## config.mk

```make
export PLATFORM = ihp-sg13g2
export DESIGN_NAME = fir_ram_seq_ctrl
export DESIGN_NICKNAME = d
export VERILOG_FILES = /design/src/rtl/fir_ctrl_pkg.sv /design/src/rtl/fir_mac_en_pipe.sv /design/src/rtl/fir_ram_seq_ctrl.sv
export SDC_FILE = /design/constraint.sdc
export NUM_CORES = 1
export LEC_CHECK = 0
export BUFFER_PORTS_ARGS = -buffer_cell sg13g2_buf_2
export CAP_MARGIN = 15
export CORE_UTILIZATION = 53
export CTS_CLUSTER_DIAMETER = 200
export CTS_CLUSTER_SIZE = 4
export DETAILED_ROUTE_END_ITERATION = 16
export GPL_ROUTABILITY_DRIVEN = 0
export GPL_TIMING_DRIVEN = 0
export PLACE_DENSITY = 0.88
export SLEW_MARGIN = 10
export SYNTH_ARGS = -nofsm -noshare
export SYNTH_HDL_FRONTEND = slang
export SYNTH_SLANG_ARGS = --single-unit
```

## constraint.sdc

```tcl
create_clock -name iClk12M -period 1.5 [get_ports iClk12M]
set_clock_uncertainty 0.15 [all_clocks]
set_input_delay 0.3 -clock iClk12M [delete_from_list [all_inputs] [get_ports iClk12M]]
set_output_delay 0.3 -clock iClk12M [all_outputs]
set_load 0.05 [all_outputs]
```

## src/rtl/fir_ctrl_pkg.sv

```systemverilog
// Shared types and constants for the FIR RAM control sequencer.
// No ports: state encoding, field widths, hold lengths, address helper.
package fir_ctrl_pkg;

    typedef enum logic [2:0] {
        ST_IDLE,
        ST_SMP,
        ST_RD,
        ST_UPD_PRE,
        ST_UPD_WR,
        ST_UPD_POST
    } state_t;

    localparam int TAP_W     = 4;
    localparam int BANK_W    = 2;
    localparam int FIR_W     = 3;
    localparam int HOLD_W    = 2;
    localparam int POST_HOLD = 2;
    localparam int SMP_GAP   = 1;

    function automatic logic [BANK_W+TAP_W-1:0] mk_addr(
        input logic [BANK_W-1:0] bank,
        input logic [TAP_W-1:0]  tap
    );
        return {bank, tap};
    endfunction

endpackage

```

## src/rtl/fir_mac_en_pipe.sv

```systemverilog
// Two-stage shift turning RAM read-active into the filter MAC enables.
// Ports: iClk, iRsn, iRdAct in; oEnMul (1 cycle late), oEnAddAcc (2 late).
module fir_mac_en_pipe (
    input  logic iClk,
    input  logic iRsn,
    input  logic iRdAct,
    output logic oEnMul,
    output logic oEnAddAcc
);

    logic [1:0] r_shift;

    always_ff @(posedge iClk or negedge iRsn) begin
        if (!iRsn) begin
            r_shift <= 2'b00;
        end else begin
            r_shift <= {r_shift[0], iRdAct};
        end
    end

    assign oEnMul    = r_shift[0];
    assign oEnAddAcc = r_shift[1];

endmodule

```

## src/rtl/fir_ram_seq_ctrl.sv

```systemverilog
// Control sequencer feeding ReConf_FirFilter: coefficient bank writes from
// a host stream, and one read/MAC burst per 600 kHz sample strobe.
// Ports: iClk12M/iRsn; strobe iEnSample600k+iSampleIn+iRdBank; update
// iUpdateReq+iUpdateBank; host stream iCoeffValid/iCoeffData/oCoeffReady;
// status oUpdateAck/oBusy/oOverrun; filter drives oCoeffUpdateFlag,
// oCsnRam, oWrnRam, oAddrRam, oWtDtRam, oEnMul, oEnAddAcc, oFirIn.
module fir_ram_seq_ctrl
    import fir_ctrl_pkg::*;
#(
    parameter int NUM_TAPS = 10,
    parameter int ADDR_W   = 6,
    parameter int DATA_W   = 16
) (
    input  logic              iClk12M,
    input  logic              iRsn,
    input  logic              iEnSample600k,
    input  logic [2:0]        iSampleIn,
    input  logic [1:0]        iRdBank,
    input  logic              iUpdateReq,
    input  logic [1:0]        iUpdateBank,
    input  logic              iCoeffValid,
    input  logic [DATA_W-1:0] iCoeffData,
    output logic              oCoeffReady,
    output logic              oUpdateAck,
    output logic              oBusy,
    output logic              oOverrun,
    output logic              oCoeffUpdateFlag,
    output logic              oCsnRam,
    output logic              oWrnRam,
    output logic [ADDR_W-1:0] oAddrRam,
    output logic [DATA_W-1:0] oWtDtRam,
    output logic              oEnMul,
    output logic              oEnAddAcc,
    output logic [2:0]        oFirIn
);

    localparam logic [TAP_W-1:0]  LAST_TAP  = TAP_W'(NUM_TAPS - 1);
    localparam logic [HOLD_W-1:0] SMP_LAST  = HOLD_W'(SMP_GAP - 1);
    localparam logic [HOLD_W-1:0] POST_LAST = HOLD_W'(POST_HOLD - 1);

    state_t              r_state, w_state;
    logic [TAP_W-1:0]    r_tap,   w_tap;
    logic [BANK_W-1:0]   r_bank,  w_bank;
    logic [HOLD_W-1:0]   r_hold,  w_hold;
    logic                r_flag,  w_flag;
    logic                r_csn,   w_csn;
    logic                r_wrn,   w_wrn;
    logic                r_ready, w_ready;
    logic                r_ack,   w_ack;
    logic                r_ovr,   w_ovr;
    logic                r_busy,  w_busy;
    logic [ADDR_W-1:0]   r_addr,  w_addr;
    logic [DATA_W-1:0]   r_wdata, w_wdata;
    logic [FIR_W-1:0]    r_fir,   w_fir;
    logic                w_rd_act;
    logic                w_en_mul;
    logic                w_en_acc;

    always_comb begin
        w_state = r_state;
        w_tap   = r_tap;
        w_bank  = r_bank;
        w_hold  = r_hold;
        w_flag  = 1'b0;
        w_csn   = 1'b1;
        w_wrn   = 1'b1;
        w_addr  = '0;
        w_wdata = '0;
        w_ready = 1'b0;
        w_ack   = 1'b0;
        w_fir   = '0;
        w_ovr   = iEnSample600k && (r_state != ST_IDLE);
        unique case (r_state)
            ST_IDLE: begin
                if (iEnSample600k) begin
                    w_state = ST_SMP;
                    w_bank  = iRdBank;
                    w_fir   = iSampleIn;
                    w_hold  = '0;
                end else if (iUpdateReq && !w_en_mul && !w_en_acc) begin
                    // MAC pipe must be empty before the RAM is rewritten
                    w_state = ST_UPD_PRE;
                    w_bank  = iUpdateBank;
                    w_flag  = 1'b1;
                end
            end
            ST_SMP: begin
                if (r_hold == SMP_LAST) begin
                    w_state = ST_RD;
                    w_tap   = '0;
                    w_csn   = 1'b0;
                    w_addr  = mk_addr(r_bank, '0);
                end else begin
                    w_hold = r_hold + 1'b1;
                end
            end
            ST_RD: begin
                if (r_tap == LAST_TAP) begin
                    w_state = ST_IDLE;
                    w_addr  = mk_addr(r_bank, '0);
                end else begin
                    w_tap  = r_tap + 1'b1;
                    w_csn  = 1'b0;
                    w_addr = mk_addr(r_bank, r_tap + 1'b1);
                end
            end
            ST_UPD_PRE: begin
                w_state = ST_UPD_WR;
                w_flag  = 1'b1;
                w_ready = 1'b1;
                w_tap   = '0;
            end
            ST_UPD_WR: begin
                w_flag = 1'b1;
                if (iCoeffValid) begin
                    w_csn   = 1'b0;
                    w_wrn   = 1'b0;
                    w_addr  = mk_addr(r_bank, r_tap);
                    w_wdata = iCoeffData;
                    if (r_tap == LAST_TAP) begin
                        w_state = ST_UPD_POST;
                        w_hold  = '0;
                    end else begin
                        w_tap   = r_tap + 1'b1;
                        w_ready = 1'b1;
                    end
                end else begin
                    w_ready = 1'b1;
                    w_addr  = r_addr;
                    w_wdata = r_wdata;
                end
            end
            ST_UPD_POST: begin
                // first post cycle carries the registered final write
                if (r_hold == POST_LAST) begin
                    w_state = ST_IDLE;
                    w_ack   = 1'b1;
                end else begin
                    w_flag = 1'b1;
                    w_hold = r_hold + 1'b1;
                end
            end
            default: w_state = ST_IDLE;
        endcase
        w_busy = (w_state != ST_IDLE);
    end

    always_ff @(posedge iClk12M or negedge iRsn) begin
        if (!iRsn) begin
            r_state <= ST_IDLE;
            r_tap   <= '0;
            r_bank  <= '0;
            r_hold  <= '0;
            r_flag  <= 1'b0;
            r_csn   <= 1'b1;
            r_wrn   <= 1'b1;
            r_ready <= 1'b0;
            r_ack   <= 1'b0;
            r_ovr   <= 1'b0;
            r_busy  <= 1'b0;
            r_addr  <= '0;
            r_wdata <= '0;
            r_fir   <= '0;
        end else begin
            r_state <= w_state;
            r_tap   <= w_tap;
            r_bank  <= w_bank;
            r_hold  <= w_hold;
            r_flag  <= w_flag;
            r_csn   <= w_csn;
            r_wrn   <= w_wrn;
            r_ready <= w_ready;
            r_ack   <= w_ack;
            r_ovr   <= w_ovr;
            r_busy  <= w_busy;
            r_addr  <= w_addr;
            r_wdata <= w_wdata;
            r_fir   <= w_fir;
        end
    end

    assign w_rd_act = ~r_csn & r_wrn;

    fir_mac_en_pipe u_en_pipe (
        .iClk      (iClk12M),
        .iRsn      (iRsn),
        .iRdAct    (w_rd_act),
        .oEnMul    (w_en_mul),
        .oEnAddAcc (w_en_acc)
    );

    assign oCoeffReady      = r_ready;
    assign oUpdateAck       = r_ack;
    assign oBusy            = r_busy;
    assign oOverrun         = r_ovr;
    assign oCoeffUpdateFlag = r_flag;
    assign oCsnRam          = r_csn;
    assign oWrnRam          = r_wrn;
    assign oAddrRam         = r_addr;
    assign oWtDtRam         = r_wdata;
    assign oEnMul           = w_en_mul;
    assign oEnAddAcc        = w_en_acc;
    assign oFirIn           = r_fir;

endmodule

```

After elaboration in Yosys (flattened, before gate mapping)
Index checks and enable logic that the tools add are counted.
{"block": "totals", "elab_cells": 90, "in_bits": 28, "output_inout_bits": 34, "ff_bits": 45}
{"block": "classes", "eq_ne": 13, "n_reduce_logical": 16, "mux": 42, "bitwise_logic": 2, "n_addsub": 2}
{"operator": "16-bit two-way mux", "n": 2}
{"operator": "3-bit two-way mux", "n": 9}
{"operator": "3-bit case mux with 6 select lines", "n": 1}
{"operator": "6-bit case mux with 3 select lines", "n": 1}
{"operator": "4-bit two-way mux", "n": 4}
{"operator": "4-bit case mux with 4 select lines", "n": 1}
{"operator": "2-bit two-way mux", "n": 7}
{"operator": "6-bit two-way mux", "n": 2}
{"operator": "2-bit != test, second input constant", "n": 6}
{"operator": "1-bit two-way mux", "n": 11}
{"operator": "2-bit case mux with 4 select lines", "n": 1}
{"operator": "4-bit nonzero test", "n": 2}
{"operator": "3-bit by 2-bit equality test with 1-bit output, second input constant", "n": 2}
{"operator": "3-bit equality test, second input constant", "n": 2}
{"operator": "1-bit case mux with 3 select lines", "n": 2}
{"operator": "6-bit AND reduction", "n": 1}
{"operator": "3-bit nonzero test", "n": 2}
{"operator": "4-bit by 1-bit adder with 4-bit output, second input constant", "n": 1}
{"operator": "4-bit equality test, second input constant", "n": 1}
{"operator": "3-bit by 1-bit equality test with 1-bit output, second input constant", "n": 1}
{"operator": "1-bit logical AND", "n": 3}
{"operator": "3-bit logical NOT", "n": 1}
{"operator": "3-bit AND reduction", "n": 1}
{"operator": "2-bit by 1-bit adder with 2-bit output, second input constant", "n": 1}
{"operator": "other kinds (9)", "n": 10}

Longest topological paths before layout
Gate-level depths: netlist of run 1.
{"block": "logic_depth", "depth_word": 7, "ltp_mapped": 6}

Modules after synthesis
A second synthesis of run 1 with hierarchy kept.
{"block": "unflattened", "hier_cells": 227, "hier_area_um2": 3873.4}
{"module": "fir_ram_seq_ctrl", "instances": 1, "seq_area_each_um2": 2106.5, "cells_each": 225, "area_per_inst_um2": 3775.4}
{"module": "fir_mac_en_pipe", "instances": 1, "seq_area_each_um2": 98.0, "cells_each": 2, "area_per_inst_um2": 98.0}

Least setup slack after synthesis of run 1
Ideal clock, no wire load.
{"block": "synth_timing", "path_kind": "register to register", "startpoint": "register r_tap[0]", "endpoint": "register r_hold[1]", "setup_time_ns": 0.119, "synth_period_minus_slack_ns": 1.262, "path_stages_with_launch": 6, "n_path_buf": 0, "required_ns": 1.231, "path_slack_ns": 0.238, "arrival_time_ns": 0.994, "path_cell_list": "dfrbpq_1 nor2b_2 nand3_1 a221oi_1 mux2_1 a21o_1"}
{"block": "synth_between", "elab_chain_len": 3}
{"element": "from (decl)", "line_no": "fir_ram_seq_ctrl.sv:42", "source": "logic [TAP_W-1:0] r_tap, w_tap;"}
{"element": "from (signal assigned)", "line_no": "fir_ram_seq_ctrl.sv:166", "source": "r_tap <= w_tap;"}
{"element": "4-bit equality test", "line_no": "fir_ram_seq_ctrl.sv:120", "source": "if (r_tap == LAST_TAP) begin"}
{"element": "2-bit != test (no line)"}
{"element": "6-bit AND reduction (no line)"}
{"element": "to (signal assigned)", "line_no": "fir_ram_seq_ctrl.sv:168", "source": "r_hold <= w_hold;"}
{"element": "to (decl)", "line_no": "fir_ram_seq_ctrl.sv:44", "source": "logic [HOLD_W-1:0] r_hold, w_hold;"}
Every way passes these cells.
A chain may end at the register's enable or synchronous reset.

Worst setup path in the final report of run 1
Same ends and word-level chain as after synthesis.

==> summary.json, run 1 <==
{
  "pwr": {
    "internal_power_mw": 2.79,
    "power_frac_comb": 0.336,
    "switching_share_of_total_power": 0.305,
    "maximum_ir_drop_on_the_vdd_rail_mv": 7.95,
    "power.density_cell_area_nw_per_um2": 854,
    "power.static_leakage_nw": 175,
    "power_frac_seq": 0.545,
    "power_frac_clock": 0.119,
    "power_switching_mw": 1.22,
    "design_power_total_mw": 4.01
  },
  "clock_network": {
    "cts-hold-fix-buffers": 0,
    "tritoncts": "done",
    "cts_buffers": 9,
    "tritoncts_num_sinks": 45,
    "htreeDepth": 3,
    "cts-root-buf": "buf_4",
    "clock_slew_seen_by_the_registers_of_the_worst_setup_and_hold_paths_ns": 0.04,
    "clock_path_buffers": 2,
    "clkLatencyLatePin_ns": 0.23
  },
  "drt": {
    "drt_pre_antenna_iters": 4,
    "routed_wirelength_um": 7340,
    "vias_per_cell": 5.86,
    "metal4WireLength_um": 108,
    "routed_length_per_placed_instance_um": 23.2,
    "detailedRoute.firstIterationViolations": 99,
    "sum_of_metal3_wire_segment_lengths_after_detailed_routing_um": 3640,
    "postRouteAntennaNets": 0,
    "drc_errors": 0,
    "route.layer.metal2.wl_um": 3600,
    "dr_total_vias": 1851,
    "top_layer_used": "Metal4"
  },
  "timing": {
    "slew-limit-headroom": 0.884,
    "post-route-min-period_ns": 1.42,
    "rsz0062_at_grt": "no",
    "maxSlewViolCount": 0,
    "tightest_pin_transition_ns": 0.291,
    "setup_viol": 0,
    "final.setup.tns_ns": 0,
    "max_freq_ghz": 0.704,
    "hold_viol_final": 0,
    "fanout_violations": 0,
    "final_min_period_over_clock_period": 0.947
  },
  "yosys": {
    "synth.area.mux_share": 0.00941,
    "synth_comb_area_leader": "simple AND/OR/NAND/NOR gates",
    "fraction_of_the_mapped_netlist_area_in_compound_gates": 0.161,
    "synth_cells": 225,
    "yosysTopAreaCellShare": 0.572,
    "ys_warn_count": 1,
    "seq_area_frac_synth": 0.572,
    "number_of_register_bits_inferred_by_synthesis": 45,
    "synth.top_cells.by_area": "dfrbpq_1 57%, a21oi_1 6.6%, and2_1 5.9%",
    "syn_nets": 253,
    "synth_top_flop_cell": "dfrbpq_1",
    "synth_simple_gate_area_frac": 0.203,
    "synthXorXnorAreaFrac": 0.00753,
    "syn_area_per_cell_um2": 17.1,
    "syn-cell-area_um2": 3860,
    "synth_area_leader_cell": "dfrbpq_1",
    "number_of_distinct_standard_cells_referenced_by_the_synthesized_netlist": 26
  },
  "global_routing": {
    "antenna_found_initial": 0,
    "grt_first_pass_wirelength_um": 11700,
    "global_route.overflow_total": 0,
    "grt_usage": 0.0735,
    "largest_net_degree_at_the_start_of_global_routing": 9,
    "via_count_of_the_first_global_routing_pass": 1907
  },
  "critical_path": {
    "crit_slowest_cell": "a221oi_1",
    "endpoint_kind": "flip-flop",
    "required_time_of_the_critical_path_ns": 1.47,
    "setup.worst_path.start_class": "flip-flop",
    "timing.critical_path.buf_inv": 0,
    "critical-path-max-stage-delay_ns": 0.26,
    "crit_family": "compound AO/OA/AOI/OAI gates",
    "crit_path_cell_trace": "nor2b_2 > nand3_1 > a221oi_1 > mux2_1 > a21o_1",
    "arrival_ns": 1.39,
    "timing_worst_setup_path_type": "flip-flop to flip-flop",
    "critPathMaxFanout": 6
  },
  "outcome": {
    "outcome": "completed"
  },
  "floorplan": {
    "fp.dieH_um": 120,
    "initial_core_util": 0.546,
    "placementRows": 22,
    "die_x_um": 120,
    "boundaryPins": 62,
    "placeableCoreArea_um2": 7070,
    "dieArea_um2": 14500,
    "well_tap_count": 0
  },
  "finish": {
    "post_route_cells_drive_above_1_share": 0.259,
    "fin_util": 0.664,
    "fill_cells": 355,
    "area_growth_pct": 21.7,
    "antenna_cells_inserted": 0,
    "finalNetCount": 343
  },
  "placed_design": {
    "place_hpwl_um": 5780,
    "port-buffer-count": 61
  },
  "job": {
    "drv_cap": 0
  },
  "hold_path": {
    "min-delay-path-class": "input pin to flip-flop"
  }
}
==> per-layer routing <==
metal   track usage  vias to the layer above
Metal1            -                      974
Metal2        0.180                      855
Metal3        0.121                       22
Metal4            0                        0
Metal5            0                        -
==> worst register-to-register path, stage by stage (launching register included) <==
cell      delay (ns)
dfrbpq_1        0.25
nor2b_2         0.20
nand3_1         0.14
a221oi_1        0.26
mux2_1          0.21
a21o_1          0.10
==> final timing paths <==
kind	from	to	slack, ns	depth (start not counted)
min reg2reg	u_en_pipe.r_shift[0]	u_en_pipe.r_shift[1]	0.09	0
max	r_tap[0]	r_hold[1]	0.08	5
max in group asynchronous	iRsn	oWtDtRam[1]	0.51	4
min	iSampleIn[2]	oFirIn[2]	0.07	2
min in group asynchronous	iRsn	r_tap[2]	0.38	3
max reg2reg	r_tap[0]	r_hold[1]	0.08	5
==> cell families after synthesis <==
logic type,count (synthesis)
DFF,45
and+or+nand+nor,92
muxes,2
AOI/OAI and AO/OA,62
xor gates and xnor gates,2
buffers and inverters,22
==> power groups by stage <==
stage	clock network, mW	registers [mW]	logic, mW
global placement	0	2.19	1.27
global route	0.542	2.21	1.47
finish	0.477	2.18	1.35
detailed placement	0	2.20	1.33
CTS	0.487	2.18	1.33
floorplan	0	2.45	0.698
==> cell usage in the layout (no fill, tap or decap) <==
cell and count:
nand3_1 7, a221oi_1 3, nor2_2 2, mux2_1 2, buf_1 22, and3_1 1, a22oi_1 9, buf_2 63
nand2b_1 2, nor2b_1 5, nand2_1 13, nor2_1 28, dfrbpq_1 44, inv_2 1, a21o_1 7, a21oi_1 28
nor3_1 2, and2_1 25, or2_1 2, buf_4 10, o21ai_1 15, buf_16 1, dfrbpq_2 1, or3_1 1
xor2_1 2, nor2b_2 4, inv_1 16
==> stage by stage <==
step	hold slack [ns]	area, µm²	std cells	setup slack, ns
2_1_floorplan	0.0767	3860	225	0.238
3_3_place_gp	0.0746	4410	286	0.0818
3_5_place_dp	0.0764	4530	303	-0.139
4_1_cts	0.0563	4680	315	0.0794
5_1_grt	0.0399	4690	316	0.00261
6_report	0.0673	4690	316	0.0801
==> cell usage after synthesis, types with 2 or more instances <==
library cell	n
a21oi_1	28
nor2_1	28
mux2_1	2
a22oi_1	9
nor2b_2	3
nor3_1	2
o21ai_1	15
inv_1	13
or2_1	2
a21o_1	7
buf_1	5
nor2b_1	6
nand2_1	13
and2_1	25
a221oi_1	3
nor2_2	2
nand2b_1	2
dfrbpq_1	45
xor2_1	2
nand3_1	7
==> flip-flops by register name (all words and copies together) (netlist names), 2 cells and up <==
name and cells:
oFirIn 3, r_state 3, r_hold 2, oWtDtRam 16
u_en_pipe.r_shift 2, oAddrRam 6, r_bank 2, r_tap 4
==> what timing repair did <==
action / 4_1_cts / 5_1_grt
setup buffers: 0 / 1
resized for setup: 0 / 3
setup endpoints to repair: 0 / 5
==> final cells by class <==
type	count	area [µm²]	share of cell area
Multi-Input combinational cell	158	1470	0.313
Inverter	14	78.0	0.0166
Sequential cell	45	2210	0.470
Clock inverter	3	16.3	0.00348
Buffer	8	105	0.0224
Timing Repair Buffer	79	686	0.146
Clock buffer	9	131	0.0278
Note: power is estimated with default switching activity, not from simulation.
==> run 2: changes to the inputs <==
--- a/config.mk
+++ b/config.mk
@@ -7,13 +7,13 @@
 export LEC_CHECK = 0
 export BUFFER_PORTS_ARGS = -buffer_cell sg13g2_buf_2
 export CAP_MARGIN = 15
-export CORE_UTILIZATION = 53
+export CORE_UTILIZATION = 48
 export CTS_CLUSTER_DIAMETER = 200
 export CTS_CLUSTER_SIZE = 4
 export DETAILED_ROUTE_END_ITERATION = 16
 export GPL_ROUTABILITY_DRIVEN = 0
 export GPL_TIMING_DRIVEN = 0
-export PLACE_DENSITY = 0.88
+export PLACE_DENSITY = 0.84
 export SLEW_MARGIN = 10
 export SYNTH_ARGS = -nofsm -noshare
 export SYNTH_HDL_FRONTEND = slang
==> constraint.sdc (replaced) <==
create_clock -name iClk12M -period 1.2 [get_ports iClk12M]
set_clock_uncertainty 0.15 [all_clocks]
set_input_delay 0.24 -clock iClk12M [delete_from_list [all_inputs] [get_ports iClk12M]]
set_output_delay 0.24 -clock iClk12M [all_outputs]
set_load 0.01 [all_outputs]
==> run 2 against run 1 <==
Net effect:
- the run now ends with negative setup slack unresolved
- routed wire length up 17%
- worst hold slack improved by 0.011 ns
- via count up 8.4%
- largest power group unchanged
- fmax is 15% higher
- combinational power increased by 36%
- cell count grew 9.8%
- sequential power increased by 26%
- clock power increased by 37%
- first-iteration DRC count increased by 37%
- sequential share of layout area down 4.3 points
- total power up 31%
- critical endpoint is now r_tap[3]
- register-to-register slack got worse by 0.11 ns
==> summary.json, run 2 (synthesized netlist as in run 1, its figures left out) <==
{
  "global_routing": {
    "via_count_of_the_first_global_routing_pass": {"value": 2037, "change": "was 1907"},
    "largest_net_degree_at_the_start_of_global_routing": {"value": 9, "change": "unchanged"},
    "global_route.overflow_total": {"value": 0, "change": "unchanged"},
    "grt_first_pass_wirelength": {"value": 13100, "unit": "µm", "change": "was 11700 µm"},
    "grt_usage": {"value": 0.0761, "change": "was 0.0735"},
    "antenna_found_initial": {"value": 0, "change": "unchanged"}
  },
  "finish": {
    "largest_register_ff_count": {"value": 16, "change": "unchanged"},
    "finish.instance_area": {"value": 5190, "unit": "µm²", "change": "was 4690 µm²"},
    "area_growth": {"value": 34.7, "unit": "%", "change": "was 21.7%"},
    "antenna_cells_inserted": {"value": 0, "change": "unchanged"},
    "mostFrequentLayoutCell": {"value": "buf_2", "change": "unchanged"},
    "fin_util": {"value": 0.669, "change": "was 0.664"},
    "multi_input_area": {"value": 1510, "unit": "µm²", "change": "was 1470 µm²"},
    "fill_cells": {"value": 380, "change": "was 355"},
    "finalNetCount": {"value": 370, "change": "was 343"},
    "post_route_cells_drive_above_1_share": {"value": 0.337, "change": "was 0.259"},
    "leading_cell_types_in_the_layout_fill_and_taps_excluded": {"value": "68 x buf_2, 37 x dfrbpq_1, 35 x buf_1", "change": "was 63 x buf_2, 44 x dfrbpq_1, 28 x nor2_1, 28 x a21oi_1, 25 x and2_1"},
    "sequential_cell_area": {"value": 2220, "unit": "µm²", "change": "was 2210 µm²"}
  },
  "timing": {
    "slew-limit-headroom": {"value": 0.908, "change": "was 0.884"},
    "post-route-min-period": {"value": 1.23, "unit": "ns", "change": "was 1.42 ns"},
    "hold_viol_final": {"value": 0, "change": "unchanged"},
    "fanout_violations": {"value": 0, "change": "unchanged"},
    "setup_viol": {"value": 2, "change": "was 0"},
    "crit_path_setup_slack_layout": {"value": -0.0299, "unit": "ns", "change": "was 0.0801 ns"},
    "maxSlewViolCount": {"value": 0, "change": "unchanged"},
    "max_freq": {"value": 0.813, "unit": "GHz", "change": "was 0.704 GHz"},
    "rsz0062_at_grt": {"value": "yes", "change": "was no"},
    "final_min_period_over_clock_period": {"value": 1.02, "change": "was 0.947"},
    "final.hold.worst_slack": {"value": 0.0788, "unit": "ns", "change": "was 0.0673 ns"},
    "tightest_pin_transition": {"value": 0.230, "unit": "ns", "change": "was 0.291 ns"}
  },
  "clock_network": {
    "clock_path_buffers": {"value": 2, "change": "unchanged"},
    "clkLatencyLatePin": {"value": 0.23, "unit": "ns", "change": "about the same"},
    "clock_slew_seen_by_the_registers_of_the_worst_setup_and_hold_paths": {"value": 0.05, "unit": "ns", "change": "was 0.04 ns"},
    "cts_buffers": {"value": 9, "change": "unchanged"},
    "tritoncts": {"value": "done", "change": "unchanged"},
    "htreeDepth": {"value": 3, "change": "unchanged"},
    "cts-root-buf": {"value": "buf_4", "change": "unchanged"},
    "tritoncts_num_sinks": {"value": 45, "change": "unchanged"}
  },
  "outcome": {
    "outcome": {"value": "finished with violations", "change": "was completed"},
    "violations": "negative setup slack"
  },
  "drt": {
    "routed_wirelength": {"value": 8610, "unit": "µm", "change": "was 7340 µm"},
    "dr_total_vias": {"value": 2006, "change": "was 1851"},
    "detailedRoute.firstIterationViolations": {"value": 136, "change": "was 99"},
    "routed_length_per_placed_instance": {"value": 24.8, "unit": "µm", "change": "was 23.2 µm"},
    "drc_errors": {"value": 0, "change": "unchanged"},
    "drt_pre_antenna_iters": {"value": 4, "change": "unchanged"},
    "postRouteAntennaNets": {"value": 0, "change": "unchanged"},
    "vias_per_cell": {"value": 5.78, "change": "was 5.86"}
  },
  "placed_design": {
    "placement_setup_slack": {"value": -0.432, "unit": "ns", "change": "was -0.139 ns"},
    "place_hpwl": {"value": 5940, "unit": "µm", "change": "was 5780 µm"},
    "post_dp_cell_area": {"value": 4540, "unit": "µm²", "change": "was 4530 µm²"},
    "port-buffer-count": {"value": 61, "change": "unchanged"}
  },
  "floorplan": {
    "placeableCoreArea": {"value": 7760, "unit": "µm²", "change": "was 7070 µm²"},
    "die_x": {"value": 125, "unit": "µm", "change": "was 120 µm"},
    "placementRows": {"value": 23, "change": "was 22"},
    "initial_core_util": {"value": 0.497, "change": "was 0.546"},
    "well_tap_count": {"value": 0, "change": "unchanged"},
    "dieArea": {"value": 15500, "unit": "µm²", "change": "was 14500 µm²"},
    "fp.dieH": {"value": 125, "unit": "µm", "change": "was 120 µm"},
    "boundaryPins": {"value": 62, "change": "unchanged"}
  },
  "pwr": {
    "power_switching": {"value": 1.38, "unit": "mW", "change": "was 1.22 mW"},
    "power_frac_comb": {"value": 0.352, "change": "was 0.336"},
    "power.static_leakage": {"value": 199, "unit": "nW", "change": "was 175 nW"},
    "maximum_ir_drop_on_the_vdd_rail": {"value": 10.1, "unit": "mV", "change": "was 7.95 mV"},
    "power_frac_seq": {"value": 0.523, "change": "was 0.545"},
    "design_power_total": {"value": 5.24, "unit": "mW", "change": "was 4.01 mW"},
    "internal_power": {"value": 3.86, "unit": "mW", "change": "was 2.79 mW"},
    "power_frac_clock": {"value": 0.125, "change": "was 0.119"},
    "switching_share_of_total_power": {"value": 0.264, "change": "was 0.305"},
    "power.density_cell_area": {"value": 1010, "unit": "nW/µm²", "change": "was 854 nW/µm²"}
  },
  "critical_path": {
    "reg2regPathDepth": {"value": 8, "change": "was 5"},
    "setup.worst_path.start_class": {"value": "flip-flop", "change": "unchanged"},
    "setup.reg_to_reg.worst_slack": {"value": -0.03, "unit": "ns", "change": "was 0.08 ns"},
    "reg2reg_to": {"value": "r_tap[3]", "change": "was r_hold[1]"},
    "critPathMaxFanout": {"value": 4, "change": "was 6"},
    "arrival": {"value": 1.18, "unit": "ns", "change": "was 1.39 ns"},
    "required_time_of_the_critical_path": {"value": 1.15, "unit": "ns", "change": "was 1.47 ns"},
    "endpoint_kind": {"value": "flip-flop", "change": "unchanged"},
    "r2r-start": {"value": "r_state[1]", "change": "was r_tap[0]"},
    "timing_worst_setup_path_type": {"value": "flip-flop to flip-flop", "change": "unchanged"}
  },
  "hold_path": {
    "hold_path.startpoint": {"value": "iEnSample600k", "change": "was iSampleIn[2]"},
    "hold_path_end": {"value": "oOverrun", "change": "was oFirIn[2]"},
    "min-delay-path-class": {"value": "input pin to flip-flop", "change": "unchanged"},
    "hold_depth": {"value": 2, "change": "unchanged"}
  },
  "job": {
    "drv_cap": {"value": 0, "change": "unchanged"}
  }
}
==> run 2: worst max-delay path, cell delays in order (launching register included) <==
cell and delay [ns]:
dfrbpq_2 0.22, buf_16 0.08, buf_16 0.07, inv_8 0.02, nand3_1 0.06, a221oi_1 0.15, buf_2 0.15, nand3_1 0.09
a22oi_1 0.10
==> run 2: layout make-up <==
type / instances / share of cell area
clock buffer: 13 / 0.0307
inverter: 14 / 0.0175
timing repair buffer: 106 / 0.205
multi-input combinational: 158 / 0.291
buffer: 8 / 0.0252
clock inverter: 3 / 0.00314
sequential: 45 / 0.427
==> run 2: stage by stage <==
stage                     cells  TNS [ns]
after floorplan             225  -0.00720
after global placement      286     -1.73
after detailed placement    303     -6.75
after CTS                   335   -0.0179
after global routing        347    -0.498
final                       347   -0.0332
==> run 2: routing by layer <==
metal | GRT usage | up-vias | routed length, µm
Metal5 | 0 | - | 4
Metal4 | 0.00123 | 2 | 333
Metal3 | 0.118 | 62 | 3890
Metal2 | 0.196 | 907 | 4380
Metal1 | - | 1035 | -
==> run 2: repair_timing <==
| action | CTS | global route |
|---|---|---|
| resized for setup | 30 | 25 |
| hold buffers | 1 | 2 |
| setup buffers | 15 | 11 |
| setup endpoints to repair | 30 | 21 |
| endpoints found under the hold margin | 1 | 2 |
| pin swaps | 7 | 15 |
==> run 2: power by group through the flow <==
stage	Combinational (mW)	Sequential, mW	Clock [mW]
global placement	1.27	2.74	0
CTS	1.62	2.73	0.665
floorplan	0.847	2.77	0
global route	2.02	2.76	0.731
finish	1.84	2.74	0.653
detailed placement	1.33	2.76	0
==> run 2: worst max-delay path by stage <==
stage | startpoint | to | slack (ns) | cells past startpoint
detailed placement | iCoeffValid | oWtDtRam[7] | -0.43 | 9
global placement | iCoeffValid | oWtDtRam[9] | -0.16 | 6
floorplan | r_tap[0] | r_hold[1] | -0.007 | 5
CTS | r_state[0] | r_hold[1] | -0.02 | 6
global route | r_state[1] | r_tap[3] | -0.08 | 8
finish | r_state[1] | r_tap[3] | -0.03 | 8
